**config.mk**
```make
export PLATFORM = asap7
export DESIGN_NAME = pc_flag_unit
export DESIGN_NICKNAME = d
export VERILOG_FILES = /design/src/rtl/cpu_pkg.sv /design/src/rtl/branch_lut.sv /design/src/rtl/pc_flag_unit.sv
export SDC_FILE = /design/constraint.sdc
export NUM_CORES = 1
export LEC_CHECK = 0
export ABC_AREA = 1
export BUFFER_PORTS_ARGS = -buffer_cell BUFx2_ASAP7_75t_R
export CAP_MARGIN = 20
export CORE_ASPECT_RATIO = 1.25
export CORE_MARGIN = 0.5
export CORE_UTILIZATION = 45
export CORNER = TC
export DETAILED_ROUTE_END_ITERATION = 8
export HOLD_SLACK_MARGIN = 5.0
export PLACE_DENSITY_LB_ADDON = 0.05
export SLEW_MARGIN = 30
export SYNTH_ARGS = -nofsm -noshare
export SYNTH_HDL_FRONTEND = slang
export SYNTH_SLANG_ARGS = --single-unit
```
**constraint.sdc**
```tcl
# times in ps, capacitances in fF
create_clock -name Clk -period 410 [get_ports Clk]
set_input_delay 82 -clock Clk [delete_from_list [all_inputs] [get_ports Clk]]
set_output_delay 82 -clock Clk [all_outputs]
set_load 0.5 [all_outputs]
```
**src/rtl/cpu_pkg.sv**
```systemverilog
// Shared types and widths for the program-counter / status-flag stage.
package cpu_pkg;

  localparam int PC_W  = 10;
  localparam int LUT_W = 5;

  typedef logic [PC_W-1:0] pc_t;

  typedef enum logic [1:0] {
    IDLE,
    RUN,
    DONE
  } pc_state_t;

endpackage

```
**src/rtl/branch_lut.sv**
```systemverilog
// Branch/jump target table: maps a small instruction-encoded index to a full PC.
// Entries are regenerated by the assembler flow; unlisted indices resolve to address 0.
module branch_lut
  import cpu_pkg::*;
(
  input  logic [LUT_W-1:0] lut_idx,
  output pc_t              target
);

  always_comb begin
    target = '0;
    case (lut_idx)
      5'd1:    target = pc_t'(10);
      5'd2:    target = pc_t'(100);
      5'd3:    target = pc_t'(200);
      5'd4:    target = pc_t'(511);
      5'd5:    target = pc_t'(1023);
      5'd6:    target = pc_t'(64);
      5'd7:    target = pc_t'(300);
      5'd8:    target = pc_t'(37);
      default: target = '0;
    endcase
  end

endmodule

```
**src/rtl/pc_flag_unit.sv**
```systemverilog
// PC sequencer and compare/carry flag registers beside the 8-bit ALU, with the
// Start/Done handshake (IDLE -> RUN -> DONE).
module pc_flag_unit
  import cpu_pkg::*;
(
  input  logic             Clk,
  input  logic             Reset,
  input  logic             Start,
  input  logic             halt,
  input  logic             jump_en,
  input  logic             branch_en,
  input  logic [LUT_W-1:0] lut_idx,
  input  logic             cmp_en,
  input  logic             branch_in,
  input  logic             carry_we,
  input  logic             carry_clr,
  input  logic             carry_in,
  output logic [PC_W-1:0]  prog_ctr,
  output logic             flag_q,
  output logic             carry_q,
  output logic             running,
  output logic             done
);

  pc_state_t state, state_next;
  pc_t       pc_next, target;
  logic      flag_next, carry_next;

  branch_lut u_lut (
    .lut_idx (lut_idx),
    .target  (target)
  );

  always_ff @(posedge Clk) begin
    if (Reset) begin
      state    <= IDLE;
      prog_ctr <= '0;
      flag_q   <= 1'b0;
      carry_q  <= 1'b0;
      running  <= 1'b0;
      done     <= 1'b0;
    end else begin
      state    <= state_next;
      prog_ctr <= pc_next;
      flag_q   <= flag_next;
      carry_q  <= carry_next;
      running  <= (state_next == RUN);
      done     <= (state_next == DONE);
    end
  end

  // Branch tests the flag as registered, so a same-cycle compare only affects later branches.
  always_comb begin
    state_next = state;
    pc_next    = prog_ctr;
    flag_next  = flag_q;
    carry_next = carry_q;
    if (Start) begin
      state_next = IDLE;
      pc_next    = '0;
    end else begin
      case (state)
        IDLE: state_next = RUN;
        RUN: begin
          if (cmp_en)
            flag_next = branch_in;
          if (carry_clr)
            carry_next = 1'b0;
          else if (carry_we)
            carry_next = carry_in;
          if (halt)
            state_next = DONE;
          else if (jump_en)
            pc_next = target;
          else if (branch_en && flag_q)
            pc_next = target;
          else
            pc_next = prog_ctr + 1'b1;
        end
        DONE: state_next = DONE;
        default: begin
          state_next = IDLE;
          pc_next    = '0;
        end
      endcase
    end
  end

endmodule

```
**asap7_excerpts/config.mk**
```make
# From asap7/config.mk (excerpt)
# A value set with ?= is a default, which the design's own settings replace.
export DONT_USE_CELLS          = *x1p*_ASAP7* *xp*_ASAP7*
export DONT_USE_CELLS          += SDF* ICG*
export IO_PLACER_H             ?= M4
export IO_PLACER_V             ?= M5
export PLACE_DENSITY ?= 0.60
export MIN_ROUTING_LAYER       ?= M2
export MIN_CLK_ROUTING_LAYER   ?= M4
export MAX_ROUTING_LAYER       ?= M7
```
**asap7_excerpts/tech.lef**
```lef
# From asap7/lef/asap7_tech_1x_201209.lef (excerpt)
LAYER M1
  TYPE ROUTING ;
  DIRECTION VERTICAL ;
  PITCH 0.036 ;
  WIDTH 0.018 ;
END M1
LAYER M2
  TYPE ROUTING ;
  DIRECTION HORIZONTAL ;
  WIDTH 0.018 ;
  PITCH 0.045 0.036 ;
END M2
LAYER M3
  TYPE ROUTING ;
  DIRECTION VERTICAL ;
  PITCH 0.036 ;
  WIDTH 0.018 ;
END M3
LAYER M4
  TYPE ROUTING ;
  DIRECTION HORIZONTAL ;
  PITCH 0.048 ;
  WIDTH 0.024 ;
END M4
LAYER M5
  TYPE ROUTING ;
  DIRECTION VERTICAL ;
  PITCH 0.048 ;
  WIDTH 0.024 ;
END M5
LAYER M6
  TYPE ROUTING ;
  DIRECTION HORIZONTAL ;
  PITCH 0.064 ;
  WIDTH 0.032 ;
END M6
LAYER M7
  TYPE ROUTING ;
  DIRECTION VERTICAL ;
  PITCH 0.064 ;
  WIDTH 0.032 ;
  TYPE ROUTING ;
  DIRECTION VERTICAL ;
END M7
# From asap7/lef/asap7sc7p5t_28_R_1x_220121a.lef (excerpt)
SITE asap7sc7p5t
  CLASS CORE ;
  SIZE 0.054 BY 0.270 ;
END asap7sc7p5t
```
**asap7_excerpts/setRC.tcl**
```tcl
# From asap7/setRC.tcl (excerpt)
# kohm/um and fF/um, for estimates until the routed wires are extracted.
set_layer_rc -layer M2 -resistance 4.62311E-02 -capacitance 1.84542E-01
set_layer_rc -layer M3 -resistance 3.63251E-02 -capacitance 1.53955E-01
set_layer_rc -layer M4 -resistance 2.03083E-02 -capacitance 1.89434E-01
set_layer_rc -layer M5 -resistance 1.93005E-02 -capacitance 1.71593E-01
set_layer_rc -layer M6 -resistance 1.18619E-02 -capacitance 1.76146E-01
set_layer_rc -layer M7 -resistance 1.25311E-02 -capacitance 1.47030E-01
set_wire_rc -signal -resistance 3.23151E-02 -capacitance 1.73323E-01
set_wire_rc -clock -resistance 5.13971E-02 -capacitance 1.44549E-01
```
**asap7_excerpts/cells.lib**
```liberty
/* Excerpt of the cell library that the flow read, with its values unchanged. Cells: for some kinds
   of gate, the type with the most total area after synthesis of the first run. Some cells of the
   worst setup path after synthesis of the first run are included. Delay tables are given for some
   arcs of that path, cut to the rows and columns near its slews and loads. Where several tables fit
   an arc's edges, the slowest sets its delay; tables that set no delay on this path are left out.
   The other tables are samples, cut to their first index points. Units and nominal conditions, the
   same in each file, are given once. Other cells, attributes and tables are omitted. */
/* asap7/lib/NLDM/asap7sc7p5t_AO_RVT_TT_nldm_211120.lib.gz */
library (asap7sc7p5t_AO_RVT_TT_nldm_211120) {
  delay_model : table_lookup;
  capacitive_load_unit (1,ff);
  leakage_power_unit : "1pW";
  time_unit : "1ps";
  voltage_unit : "1V";
  input_threshold_pct_fall : 50;
  input_threshold_pct_rise : 50;
  nom_temperature : 25;
  nom_voltage : 0.7;
  output_threshold_pct_fall : 50;
  output_threshold_pct_rise : 50;
  slew_lower_threshold_pct_fall : 10;
  slew_lower_threshold_pct_rise : 10;
  slew_upper_threshold_pct_fall : 90;
  slew_upper_threshold_pct_rise : 90;
  operating_conditions (PVT_0P7V_25C) {
    process : 1;
    temperature : 25;
    voltage : 0.7;
  }
  lu_table_template (delay_template_7x7_x1) {
    variable_1 : input_net_transition;
    variable_2 : total_output_net_capacitance;
  }
  cell (AOI21x1_ASAP7_75t_R) {
    area : 0.11664;
    leakage_power () {
      value : 126.959;
    }
    pin (Y) {
      direction : output;
      function : "(!A1 * !B) + (!A2 * !B)";
      timing () {
        related_pin : "A2";
        timing_sense : negative_unate;
        timing_type : combinational;
        cell_rise (delay_template_7x7_x1) {
          index_1 ("10, 20");
          index_2 ("0.36, 0.72");
          values ( \
            "10.205, 11.6247", \
            "12.4691, 14.1163" \
          );
        }
      }
      timing () {
        related_pin : "B";
        timing_sense : negative_unate;
        timing_type : combinational;
        when : "(A1 * !A2)";
        cell_rise (delay_template_7x7_x1) {
          index_1 ("5, 10, 20, 40");
          index_2 ("1.44, 2.88, 5.76");
          values ( \
            "13.1697, 18.8431, 30.0584", \
            "14.7002, 20.4118, 31.6265", \
            "17.9231, 23.5692, 34.8207", \
            "23.2923, 30.0869, 41.5055" \
          );
        }
      }
    }
    pin (A1) {
      direction : input;
      capacitance : 1.11252;
    }
    pin (A2) {
      direction : input;
      capacitance : 0.963289;
    }
    pin (B) {
      direction : input;
      capacitance : 1.13437;
    }
  }
}
/* asap7/lib/NLDM/asap7sc7p5t_INVBUF_RVT_TT_nldm_220122.lib.gz */
library (asap7sc7p5t_INVBUF_RVT_TT_nldm_211120) {
  lu_table_template (delay_template_7x7_x1) {
    variable_1 : input_net_transition;
    variable_2 : total_output_net_capacitance;
  }
  cell (INVx1_ASAP7_75t_R) {
    area : 0.04374;
    pin (Y) {
      direction : output;
      function : "!A";
      timing () {
        related_pin : "A";
        timing_sense : negative_unate;
        timing_type : combinational;
        cell_fall (delay_template_7x7_x1) {
          index_1 ("10, 20, 40");
          index_2 ("0.72, 1.44, 2.88");
          values ( \
            "7.71302, 10.1596, 14.8368", \
            "10.1061, 13.3743, 18.4017", \
            "13.269, 17.8226, 24.5832" \
          );
        }
      }
    }
    pin (A) {
      direction : input;
      capacitance : 0.619928;
    }
  }
}
/* asap7/lib/NLDM/asap7sc7p5t_SEQ_RVT_TT_nldm_220123.lib */
library (asap7sc7p5t_SEQ_RVT_TT_nldm_220123) {
  power_lut_template (passive_power_template_7x1) {
    variable_1 : input_transition_time;
  }
  cell (DFFHQNx1_ASAP7_75t_R) {
    area : 0.2916;
    leakage_power () {
      value : 229.737;
    }
    pin (QN) {
      direction : output;
      function : "IQN";
    }
    pin (CLK) {
      direction : input;
      capacitance : 0.474736;
      internal_power () {
        when : "(!D * !QN)";
        fall_power (passive_power_template_7x1) {
          index_1 ("5, 10");
          values ( \
            "0.573837, 0.570405" \
          );
        }
      }
    }
    pin (D) {
      direction : input;
      capacitance : 0.558822;
    }
    ff (IQN,IQNN) {
      clocked_on : "CLK";
      next_state : "!D";
    }
  }
}
/* asap7/lib/NLDM/asap7sc7p5t_SIMPLE_RVT_TT_nldm_211120.lib.gz */
library (asap7sc7p5t_SIMPLE_RVT_TT_nldm_211120) {
  lu_table_template (delay_template_7x7_x1) {
    variable_1 : input_net_transition;
    variable_2 : total_output_net_capacitance;
  }
  cell (NAND2x1_ASAP7_75t_R) {
    area : 0.08748;
    leakage_power () {
      value : 91.2355;
    }
    pin (Y) {
      direction : output;
      function : "(!A) + (!B)";
    }
    pin (A) {
      direction : input;
      capacitance : 0.990183;
    }
    pin (B) {
      direction : input;
      capacitance : 0.990331;
    }
  }
  cell (NAND3x1_ASAP7_75t_R) {
    area : 0.16038;
    pin (Y) {
      direction : output;
      function : "(!A) + (!B) + (!C)";
      timing () {
        related_pin : "A";
        timing_sense : negative_unate;
        timing_type : combinational;
        cell_fall (delay_template_7x7_x1) {
          index_1 ("10, 20, 40");
          index_2 ("0.72, 1.44");
          values ( \
            "8.51117, 10.5822", \
            "10.548, 13.2876", \
            "13.0771, 16.8545" \
          );
        }
      }
    }
    pin (A) {
      direction : input;
      capacitance : 1.29358;
    }
    pin (B) {
      direction : input;
      capacitance : 1.26033;
    }
    pin (C) {
      direction : input;
      capacitance : 1.208;
    }
  }
  cell (NOR2x1_ASAP7_75t_R) {
    area : 0.08748;
    leakage_power () {
      value : 82.0628;
    }
    pin (Y) {
      direction : output;
      function : "(!A * !B)";
    }
    pin (A) {
      direction : input;
      capacitance : 1.00136;
    }
    pin (B) {
      direction : input;
      capacitance : 1.01718;
    }
  }
  cell (NOR2x2_ASAP7_75t_R) {
    area : 0.1458;
    pin (Y) {
      direction : output;
      function : "(!A * !B)";
      timing () {
        related_pin : "B";
        timing_sense : negative_unate;
        timing_type : combinational;
        cell_rise (delay_template_7x7_x1) {
          index_1 ("5, 10, 20");
          index_2 ("5.76, 11.52");
          values ( \
            "17.0118, 28.2723", \
            "18.6496, 29.9308", \
            "21.7877, 33.1574" \
          );
        }
      }
    }
    pin (A) {
      direction : input;
      capacitance : 1.93079;
    }
    pin (B) {
      direction : input;
      capacitance : 2.05083;
    }
  }
  cell (OR2x2_ASAP7_75t_R) {
    area : 0.08748;
    pin (Y) {
      direction : output;
      function : "(A) + (B)";
      timing () {
        related_pin : "B";
        timing_sense : positive_unate;
        timing_type : combinational;
        cell_fall (delay_template_7x7_x1) {
          index_1 ("5, 10");
          index_2 ("2.88, 5.76");
          values ( \
            "26.1801, 31.8515", \
            "27.5225, 33.2169" \
          );
        }
      }
    }
    pin (A) {
      direction : input;
      capacitance : 0.506717;
    }
    pin (B) {
      direction : input;
      capacitance : 0.520764;
    }
  }
}
```
; The excerpt's cells in the synthesized netlist of the first run
[synth_cells_by_type]
columns = cell, count, total_area_um2
row1 = DFFHQNx1, 14, 4.082
row2 = NAND2x1, 24, 2.100
row3 = AOI21x1, 15, 1.750
row4 = NOR2x1, 16, 1.400
row5 = INVx1, 20, 0.875
row6 = NAND3x1, 2, 0.321
row7 = NOR2x2, 1, 0.146
row8 = OR2x2, 1, 0.087
row9 = types not in the excerpt (15), 50, 5.074
row10 = all cells, 143, 15.834

; Cell delays on the worst setup path before layout of the first run
; Ideal clock, no wire load.
[synth_path_start]
kind = input port to flip-flop
input_arrival_ps = 82.0
[synth_arcs]
columns = cell, pins, edge_in_out, input_slew_ps, load_fF, cell_delay_ps, t_out_ps
row1 = OR2x2, B -> Y, fall -> fall, 0.0, 3.60, 26.3, 108.3
row2 = NOR2x2, B -> Y, fall -> rise, 18.6, 7.86, 25.5, 133.7
row3 = INVx1, A -> Y, rise -> fall, 39.3, 1.13, 15.7, 149.5
row4 = AOI21x1, B -> Y, fall -> rise, 17.1, 2.28, 20.3, 169.8
row5 = NAND3x1, A -> Y, rise -> fall, 27.8, 0.96, 12.6, 182.4
row6 = AOI21x1, A2 -> Y, fall -> rise, 15.9, 0.56, 12.4, 194.8
[synth_path_end]
arrival_time_ps = 194.8
t_required_ps = 389.3
path_slack_ps = 194.5

==> flow_summary.json, run 1 <==
{
  "grt_first_pass_wirelength_um": 467,
  "power.share.clock": 0.304,
  "vdd_drop_max_mv": 1.72,
  "final_antenna_net_count": 0,
  "tritoncts_sink_count": 14,
  "setup_viol": 0,
  "cp.arrival_ps": 296,
  "placeableCoreArea_sq_um": 33.9,
  "layout.nets": 192,
  "final.setup_skew_ps": 2.55,
  "grt_setup_unrepaired": "no",
  "wl_m2_um": 110,
  "worst_setup_path_start_kind": "register",
  "globalRoutem4Util": 0.0111,
  "min-delay-path-class": "input port to register",
  "fp-row-count": 24,
  "number_of_instances_resized_during_post_cts_repair": 0,
  "comb_power_share": 0.217,
  "synth.avg_cell_area_sq_um": 0.111,
  "synth.ff_latch_count": 14,
  "critical_path.most_common_cell": "AOI21x1_ASAP7_75t_R",
  "gr-total-overflow": 0,
  "die-width_um": 6.31,
  "dp_slack_ps": 122,
  "clock_tree_from_tritoncts": "built",
  "worstPathCellList": "INVx4 -> AOI21x1 -> INVx2 -> AO21x1 -> OAI21x1 -> NAND2x1 -> AOI21x1",
  "mappedNetlistNets": 159,
  "drt-pass1-iter-count": 2,
  "synth.lib_cells_used.distinct": 23,
  "final_layout_size_suffix_gt1_frac": 0.309,
  "timing.critical_path.to_type": "register",
  "cts_root_buf": "BUFx2_ASAP7_75t_R",
  "num_vias": 1206,
  "io-pin-count": 30,
  "dr_wl_m4_um": 10,
  "finalWirelength_um": 280,
  "path_max_fanout": 13,
  "vias_per_cell": 5.41,
  "grt_use_m2": 0.159,
  "die_h_um": 7.63,
  "place_congestion": 0.482,
  "synth-seq-area-share": 0.258,
  "synth_warnings": 1,
  "mapped_cells": 143,
  "finalMaxSlewViolations": 0,
  "post_cts_setup_buffer_count": 0,
  "critical-path-slowest-cell": "DFFHQNx1_ASAP7_75t_R",
  "final_critical_path_setup_slack_ps": 144,
  "finalSetupTns_ps": 0,
  "synth_area_sq_um": 15.8,
  "grt_max_degree": 14,
  "grt_most_used_layer": "M2",
  "power_switching_share": 0.301,
  "number_of_buffers_created_by_cts": 3,
  "worstPathRequired_ps": 440,
  "dp.final_hpwl_um": 238,
  "layout-area-overhead-vs-synth_pct": 23.4,
  "leakage_power_nw": 16.3,
  "detailed_router_s_first_iteration_violation_count": 8,
  "post-layout-total-power_mw": 0.0870,
  "power_density_nw_per_um2": 4450,
  "first_global_vias": 1236,
  "maximum_clock_path_buffer_count": 2,
  "min_period_ps": 266,
  "detailroute.wirelength.m3_um": 142,
  "globalRouteTotalUtil": 0.0737,
  "maxSlewHeadroom": 0.603,
  "timing_worst_setup_path_type": "register to register",
  "final.period_utilization": 0.650,
  "worstSkewPairLatency_ps": 43,
  "status": "complete, no violations",
  "power.switching_mw": 0.0262,
  "design.die.area_sq_um": 48.1,
  "drc_errors": 0,
  "final_cells": 223,
  "achievable-frequency_ghz": 3.75,
  "port_buffers": 29,
  "initial_utilization": 0.467,
  "antenna_cells": 0,
  "number_of_hold_repair_buffers_added_at_the_cts_stage": 0,
  "tightest_slew_ps": 127,
  "cts_max_level": 1,
  "cts.reportedPaths.clkPinSlew_ps": 28,
  "drv_cap": 0,
  "gr-usage-m3": 0.153,
  "post-place-cells": 219,
  "total_count_of_hold_check_failures_in_the_final_report": 0,
  "cpPeakStageDelay_ps": 70,
  "internal_power_mw": 0.0608,
  "seq_power_share": 0.478,
  "post_drt_wl_per_cell_um": 1.26
}
-- cells in the mapped netlist --
library cell           n  share of area
AND2x2_ASAP7_75t_R     5          0.028
AND2x4_ASAP7_75t_R     1         0.0092
AND3x1_ASAP7_75t_R     6          0.033
AO21x1_ASAP7_75t_R    11          0.061
AOI21x1_ASAP7_75t_R   15           0.11
BUFx6f_ASAP7_75t_R     1         0.0092
DFFHQNx1_ASAP7_75t_R  14           0.26
INVx1_ASAP7_75t_R     20          0.055
INVx2_ASAP7_75t_R      4          0.015
INVx3_ASAP7_75t_R      1         0.0046
INVx4_ASAP7_75t_R      1         0.0055
NAND2x1_ASAP7_75t_R   24           0.13
NAND3x1_ASAP7_75t_R    2          0.020
NOR2x1_ASAP7_75t_R    16          0.088
NOR2x2_ASAP7_75t_R     1         0.0092
NOR3x1_ASAP7_75t_R     1          0.010
OA211x2_ASAP7_75t_R    3          0.022
OA21x2_ASAP7_75t_R     1         0.0064
OAI21x1_ASAP7_75t_R   11          0.081
OR2x2_ASAP7_75t_R      1         0.0055
OR3x1_ASAP7_75t_R      1         0.0055
XNOR2x2_ASAP7_75t_R    1          0.010
XOR2x2_ASAP7_75t_R     2          0.020
-- layout make-up --
class                      instances  area, sq um
fill                             203         14.4
inverter                          26         1.27
sequential                        14         4.08
clock buffer                       4        0.335
multi-input combinational        102         10.3
tap                               48         1.40
timing repair buffer              29         2.11
-- worst paths after layout --
kind / end / cells past startpoint / startpoint / slack, ps
max reg2reg: prog_ctr[6] / 7 / flag_q / 144
min: running / 3 / halt / 64
max: prog_ctr[6] / 7 / flag_q / 144
min reg2reg: prog_ctr[7] / 3 / prog_ctr[7] / 78
-- state kept, by name, indices dropped and copies added, names as in the netlist --
signal,flops
carry_q,1
done,1
flag_q,1
prog_ctr,10
running,1
-- critical path, delay by kind of cell (launching register included) --
family                 cells  cell delay [ps]
and+or+nand+nor            1               11
AOI/OAI and AO/OA          4              123
buffers and inverters      2               44
DFF                        1               70
-- per-layer routing --
layer  part of all wire  up-vias
M2                 0.39      618
M7                    0        -
M5                0.057        0
M1                    -      519
M4                0.036       22
M3                 0.51       47
M6                    0        0
-- through the flow --
stage | utilization | hold WS (ps) | instance area, sq um
floorplan | - | 74.4 | 15.8
global placement | 0.566 | 78.4 | 19.2
detailed placement | 0.566 | 78.8 | 19.2
CTS | 0.576 | 63.7 | 19.5
global route | 0.576 | 63.0 | 19.5
finish | 0.576 | 64.2 | 19.5
-- power groups by stage --
stage	clock network (mW)	logic, mW	registers [mW]
2_1_floorplan	0	0.0139	0.0433
3_3_place_gp	0	0.0188	0.0434
3_5_place_dp	0	0.0190	0.0434
4_1_cts	0.0265	0.0191	0.0416
5_1_grt	0.0279	0.0199	0.0416
6_report	0.0265	0.0189	0.0416
-- cell usage in the layout (no fill, tap or decap), types with 2 or more instances in the layout --
cell type and n:
INVx1_ASAP7_75t_R 20, AND3x1_ASAP7_75t_R 6, INVx2_ASAP7_75t_R 4, BUFx2_ASAP7_75t_R 32, OA211x2_ASAP7_75t_R 3, XOR2x2_ASAP7_75t_R 2, AND2x2_ASAP7_75t_R 5, NAND2x1_ASAP7_75t_R 24
AO21x1_ASAP7_75t_R 11, DFFHQNx1_ASAP7_75t_R 14, AOI21x1_ASAP7_75t_R 15, OAI21x1_ASAP7_75t_R 11, NOR2x1_ASAP7_75t_R 16, NAND3x1_ASAP7_75t_R 2
-- cell families after synthesis --
logic type / count (synthesis) / share of synthesized area
xor gates and xnor gates: 3 / 0.0304
DFF: 14 / 0.258
buffers and inverters: 27 / 0.0893
AOI/OAI and AO/OA: 41 / 0.281
and+or+nand+nor: 58 / 0.342
Note: power is estimated with default switching activity, not from simulation.
==> run 2, diff against run 1 <==
Clock period 410 ps to 272 ps, I/O delays scaled along.
==> flow_summary.json, run 2 (synthesis results as in run 1) <==
{
  "worst_setup_path_start_kind": "register",
  "maximum_clock_path_buffer_count": 2,
  "finalSetupTns_ps": 0,
  "post-place-cells": 220,
  "min-delay-path-class": "input port to register",
  "tightest_slew_ps": 113,
  "port_buffers": 29,
  "num_vias": 1206,
  "worstPathRequired_ps": 301,
  "clock_tree_from_tritoncts": "built",
  "maxSlewHeadroom": 0.648,
  "initial_utilization": 0.467,
  "critical_path.n_buffers_inverters": 2,
  "power_density_nw_per_um2": 6290,
  "status": "complete, no violations",
  "worstPathCellList": "INVx4 -> AOI21x1 -> BUFx3 -> OAI21x1 -> NOR2x1 -> OAI21x1 -> AOI21x1",
  "timing_worst_setup_path_type": "register to register",
  "number_of_instances_resized_during_post_cts_repair": 0,
  "layout.nets": 193,
  "fillers": 214,
  "detailed_router_s_first_iteration_violation_count": 8,
  "grt_first_pass_wirelength_um": 473,
  "max_flop_register": "prog_ctr",
  "cts.reportedPaths.clkPinSlew_ps": 26,
  "dp_slack_ps": 44.1,
  "finalWirelength_um": 277,
  "detailroute.wirelength.m3_um": 138,
  "leakage_power_nw": 16.3,
  "final_critical_path_setup_slack_ps": 40.5,
  "die_h_um": 7.63,
  "gr-total-overflow": 0,
  "max_ffs_per_register": 10,
  "hold_path_depth": 3,
  "final_cells": 223,
  "finalMaxSlewViolations": 0,
  "drt-pass1-iter-count": 3,
  "number_of_hold_repair_buffers_added_at_the_cts_stage": 0,
  "placeableCoreArea_sq_um": 33.9,
  "globalRouteTotalUtil": 0.0762,
  "antenna_cells": 0,
  "total_count_of_hold_check_failures_in_the_final_report": 0,
  "dr_wl_m4_um": 7,
  "final_antenna_net_count": 0,
  "layout-area-overhead-vs-synth_pct": 23.2,
  "worstSkewPairLatency_ps": 42,
  "io-pin-count": 30,
  "fp-row-count": 24,
  "min_period_ps": 232,
  "path_max_fanout": 7,
  "cpPeakStageDelay_ps": 69,
  "place_congestion": 0.483,
  "number_of_buffers_created_by_cts": 3,
  "final_layout_size_suffix_gt1_frac": 0.309,
  "timing.critical_path.to_type": "register",
  "drv_cap": 0,
  "critical-path-slowest-cell": "DFFHQNx1_ASAP7_75t_R",
  "cp.arrival_ps": 260,
  "vdd_drop_max_mv": 1.93,
  "drc_errors": 0,
  "timing.critical_path.depth": 7,
  "wl_m2_um": 112,
  "cts_max_level": 1,
  "dp.final_hpwl_um": 239,
  "layout_common_cells": "BUFx2_ASAP7_75t_R, NAND2x1_ASAP7_75t_R, INVx1_ASAP7_75t_R",
  "setup_viol": 0,
  "post_drt_wl_per_cell_um": 1.24,
  "achievable-frequency_ghz": 4.32,
  "final.setup_skew_ps": 2.55,
  "post_cts_setup_buffer_count": 0,
  "final_util": 0.575,
  "tritoncts_sink_count": 14,
  "first_global_vias": 1222,
  "die-width_um": 6.31,
  "timing.critical_path.max_delay_family": "compound AO/OA/AOI/OAI gates",
  "grt_setup_unrepaired": "no",
  "timing.reg2reg.worst_path_depth": 7,
  "cts_root_buf": "BUFx2_ASAP7_75t_R",
  "layout_commonest_cell": "BUFx2_ASAP7_75t_R",
  "final.period_utilization": 0.851,
  "design.die.area_sq_um": 48.1,
  "grt_max_degree": 11,
  "vias_per_cell": 5.41
}
run 2: cell type report:
class,instances,area [sq um],share of cell area
multi-input combinational,102,10.3,0.530
inverter,26,1.27,0.0650
sequential,14,4.08,0.209
clock buffer,3,0.219,0.0112
tap,48,1.40,0.0717
timing repair buffer,30,2.20,0.113
run 2: path summary, 6_finish.rpt:
| kind | start | endpoint | slack, ps |
|---|---|---|---|
| worst max-delay path | flag_q | prog_ctr[9] | 40 |
| worst min-delay path | halt | running | 39 |
| worst max register to register | flag_q | prog_ctr[9] | 40 |
| worst min register to register | prog_ctr[7] | prog_ctr[7] | 78 |
run 2: report_power, final:
| part | total, mW | switching (mW) | internal [mW] |
|---|---|---|---|
| Clock | 0.0311 | 0.0196 | 0.0115 |
| Sequential | 0.0627 | 0.000848 | 0.0619 |
| Combinational | 0.0289 | 0.0169 | 0.0120 |
| Total | 0.123 | 0.0373 | 0.0853 |
run 2: per-layer routing:
layer,part of all wire,global-route usage,vias to the layer above
M2,0.40,0.163,627
M3,0.50,0.152,38
M5,0.065,0.0434,0
M1,-,-,520
M4,0.025,0.0111,21
M6,0,0,0
M7,0,0,-
run 2: worst register-to-register path, stage delays in order (launching register included):
cell and delay, ps:
DFFHQNx1_ASAP7_75t_R 69, INVx4_ASAP7_75t_R 11, AOI21x1_ASAP7_75t_R 37, BUFx3_ASAP7_75t_R 41, OAI21x1_ASAP7_75t_R 17, NOR2x1_ASAP7_75t_R 17
OAI21x1_ASAP7_75t_R 14, AOI21x1_ASAP7_75t_R 13
run 2: through the flow:
stage	power [mW]	hold WS, ps	instance area [sq um]
after floorplan	0.0863	68.9	15.8
after global placement	0.0941	77.3	19.3
after detailed placement	0.0944	79.4	19.3
after CTS	0.123	38.3	19.5
after global routing	0.127	38.4	19.5
final	0.123	38.8	19.5
==> run 3, diff against run 2 <==
Settings changed: SETUP_SLACK_MARGIN set to 50.0.
==> flow_summary.json, run 3 (synthesis results as in run 1) <==
{
  "max_ffs_per_register": 10,
  "tritoncts_sink_count": 14,
  "min_period_ps": 220,
  "final_critical_path_setup_slack_ps": 51.9,
  "tightest_slew_ps": 113,
  "drt-pass1-iter-count": 2,
  "final_layout_size_suffix_gt1_frac": 0.344,
  "vdd_drop_max_mv": 2.38,
  "detailed_router_s_first_iteration_violation_count": 8,
  "cp.arrival_ps": 249,
  "number_of_hold_repair_buffers_added_at_the_cts_stage": 0,
  "initial_utilization": 0.467,
  "cts.reportedPaths.clkPinSlew_ps": 25,
  "status": "complete, no violations",
  "power_density_nw_per_um2": 6190,
  "layout-area-overhead-vs-synth_pct": 27.4,
  "port_buffers": 29,
  "layout_common_cells": "BUFx2_ASAP7_75t_R, NAND2x1_ASAP7_75t_R, INVx1_ASAP7_75t_R",
  "worstPathRequired_ps": 301,
  "final.setup_skew_ps": 2.25,
  "post_drt_wl_per_cell_um": 1.24,
  "die_h_um": 7.63,
  "first_global_vias": 1229,
  "finalWirelength_um": 283,
  "vias_per_cell": 5.39,
  "fillers": 221,
  "placeableCoreArea_sq_um": 33.9,
  "globalRouteTotalUtil": 0.0764,
  "drv_cap": 0,
  "leakage_power_nw": 17.1,
  "max_flop_register": "prog_ctr",
  "number_of_buffers_created_by_cts": 3,
  "achievable-frequency_ghz": 4.54,
  "finalMaxSlewViolations": 0,
  "timing.critical_path.to_type": "register",
  "fp-row-count": 24,
  "worstSkewPairLatency_ps": 42,
  "gr-total-overflow": 0,
  "antenna_cells": 0,
  "num_vias": 1229,
  "timing_worst_setup_path_type": "register to register",
  "final.period_utilization": 0.809,
  "maximum_clock_path_buffer_count": 2,
  "setup_slack_on_the_worst_flop_to_flop_path_ps": 52,
  "layout_commonest_cell": "BUFx2_ASAP7_75t_R",
  "drc_errors": 0,
  "min-delay-path-class": "input port to register",
  "io-pin-count": 30,
  "setup_viol": 0,
  "die-width_um": 6.31,
  "cpPeakStageDelay_ps": 67,
  "dp.final_hpwl_um": 239,
  "finalSetupTns_ps": 0,
  "grt_first_pass_wirelength_um": 474,
  "critical-path-slowest-cell": "DFFHQNx1_ASAP7_75t_R",
  "layout.nets": 198,
  "design.die.area_sq_um": 48.1,
  "cts_max_level": 1,
  "grt_max_degree": 11,
  "cts_root_buf": "BUFx2_ASAP7_75t_R",
  "path_max_fanout": 7,
  "worst_setup_path_start_kind": "register",
  "place_congestion": 0.483,
  "total_count_of_hold_check_failures_in_the_final_report": 0,
  "grt_setup_unrepaired": "yes",
  "clock_tree_from_tritoncts": "built",
  "dp_slack_ps": 44.1,
  "worstPathCellList": "INVx4 -> AOI21x1 -> BUFx3 -> OAI21x1 -> NOR2x1 -> OAI21x1 -> AOI21x1",
  "maxSlewHeadroom": 0.646,
  "final_antenna_net_count": 0
}
==> run 3: cell types whose count changed in the layout (fill, tap and decap cells not counted), sizes merged <==
| cell | delta |
|---|---|
| BUF | +5 |
==> run 3: per-layer routing <==
metal	part of all wire	wire length, um	up-vias	global-route usage
M1	-	-	530	-
M2	0.39	111	631	0.163
M3	0.50	141	47	0.153
M4	0.035	10	21	0.0111
M5	0.067	19	0	0.0434
M6	0	0	0	0
M7	0	0	-	0
==> run 3: layout make-up <==
cell class              count  area [sq um]  share of cell area
multi-input cells         102          10.5               0.521
flip-flops and latches     14          4.08               0.202
repair buffers             35          2.70               0.134
well taps                  48          1.40              0.0694
inverters                  26          1.27              0.0629
clock buffers               3         0.219              0.0108
==> run 3: metrics by stage <==
step                      instances  total power, mW  hold WS [ps]   util  cell area, sq um
after floorplan                 143           0.0863          68.9      -              15.8
after global placement          220           0.0941          77.3  0.568              19.3
after detailed placement        220           0.0944          79.4  0.568              19.3
after CTS                       225            0.125          38.3  0.583              19.8
after global routing            228            0.129          38.7  0.595              20.2
final                           228            0.125          39.1  0.595              20.2
==> run 3: worst paths after layout <==
kind / depth (start not counted) / to / start
worst max-delay path: 7 / prog_ctr[9] / flag_q
worst min register to register: 3 / prog_ctr[7] / prog_ctr[7]
worst min-delay path: 3 / running / halt
worst max register to register: 7 / prog_ctr[9] / flag_q
==> run 3: repair_timing <==
action,in CTS,in global routing
hold endpoints to repair,0,0
cloned,0,0
gates resized for setup,1,2
pin swaps,2,4
setup buffers,2,3
setup endpoints to repair,4,7
==> run 3: where the power goes <==
| group | total (mW) | internal [mW] | leakage, nW | switching (mW) |
|---|---|---|---|---|
| Clock | 0.0309 | 0.0115 | 0.205 | 0.0194 |
| Combinational | 0.0313 | 0.0137 | 13.8 | 0.0175 |
| Sequential | 0.0628 | 0.0619 | 3.08 | 0.000879 |
==> run 3: critical path, delay by kind of cell (launching register included) <==
kind | cells | cell delay, ps
AND/OR/NAND/NOR | 1 | 17
AO/OA/AOI/OAI | 4 | 73
buffers and inverters | 2 | 47
flip-flops | 1 | 67
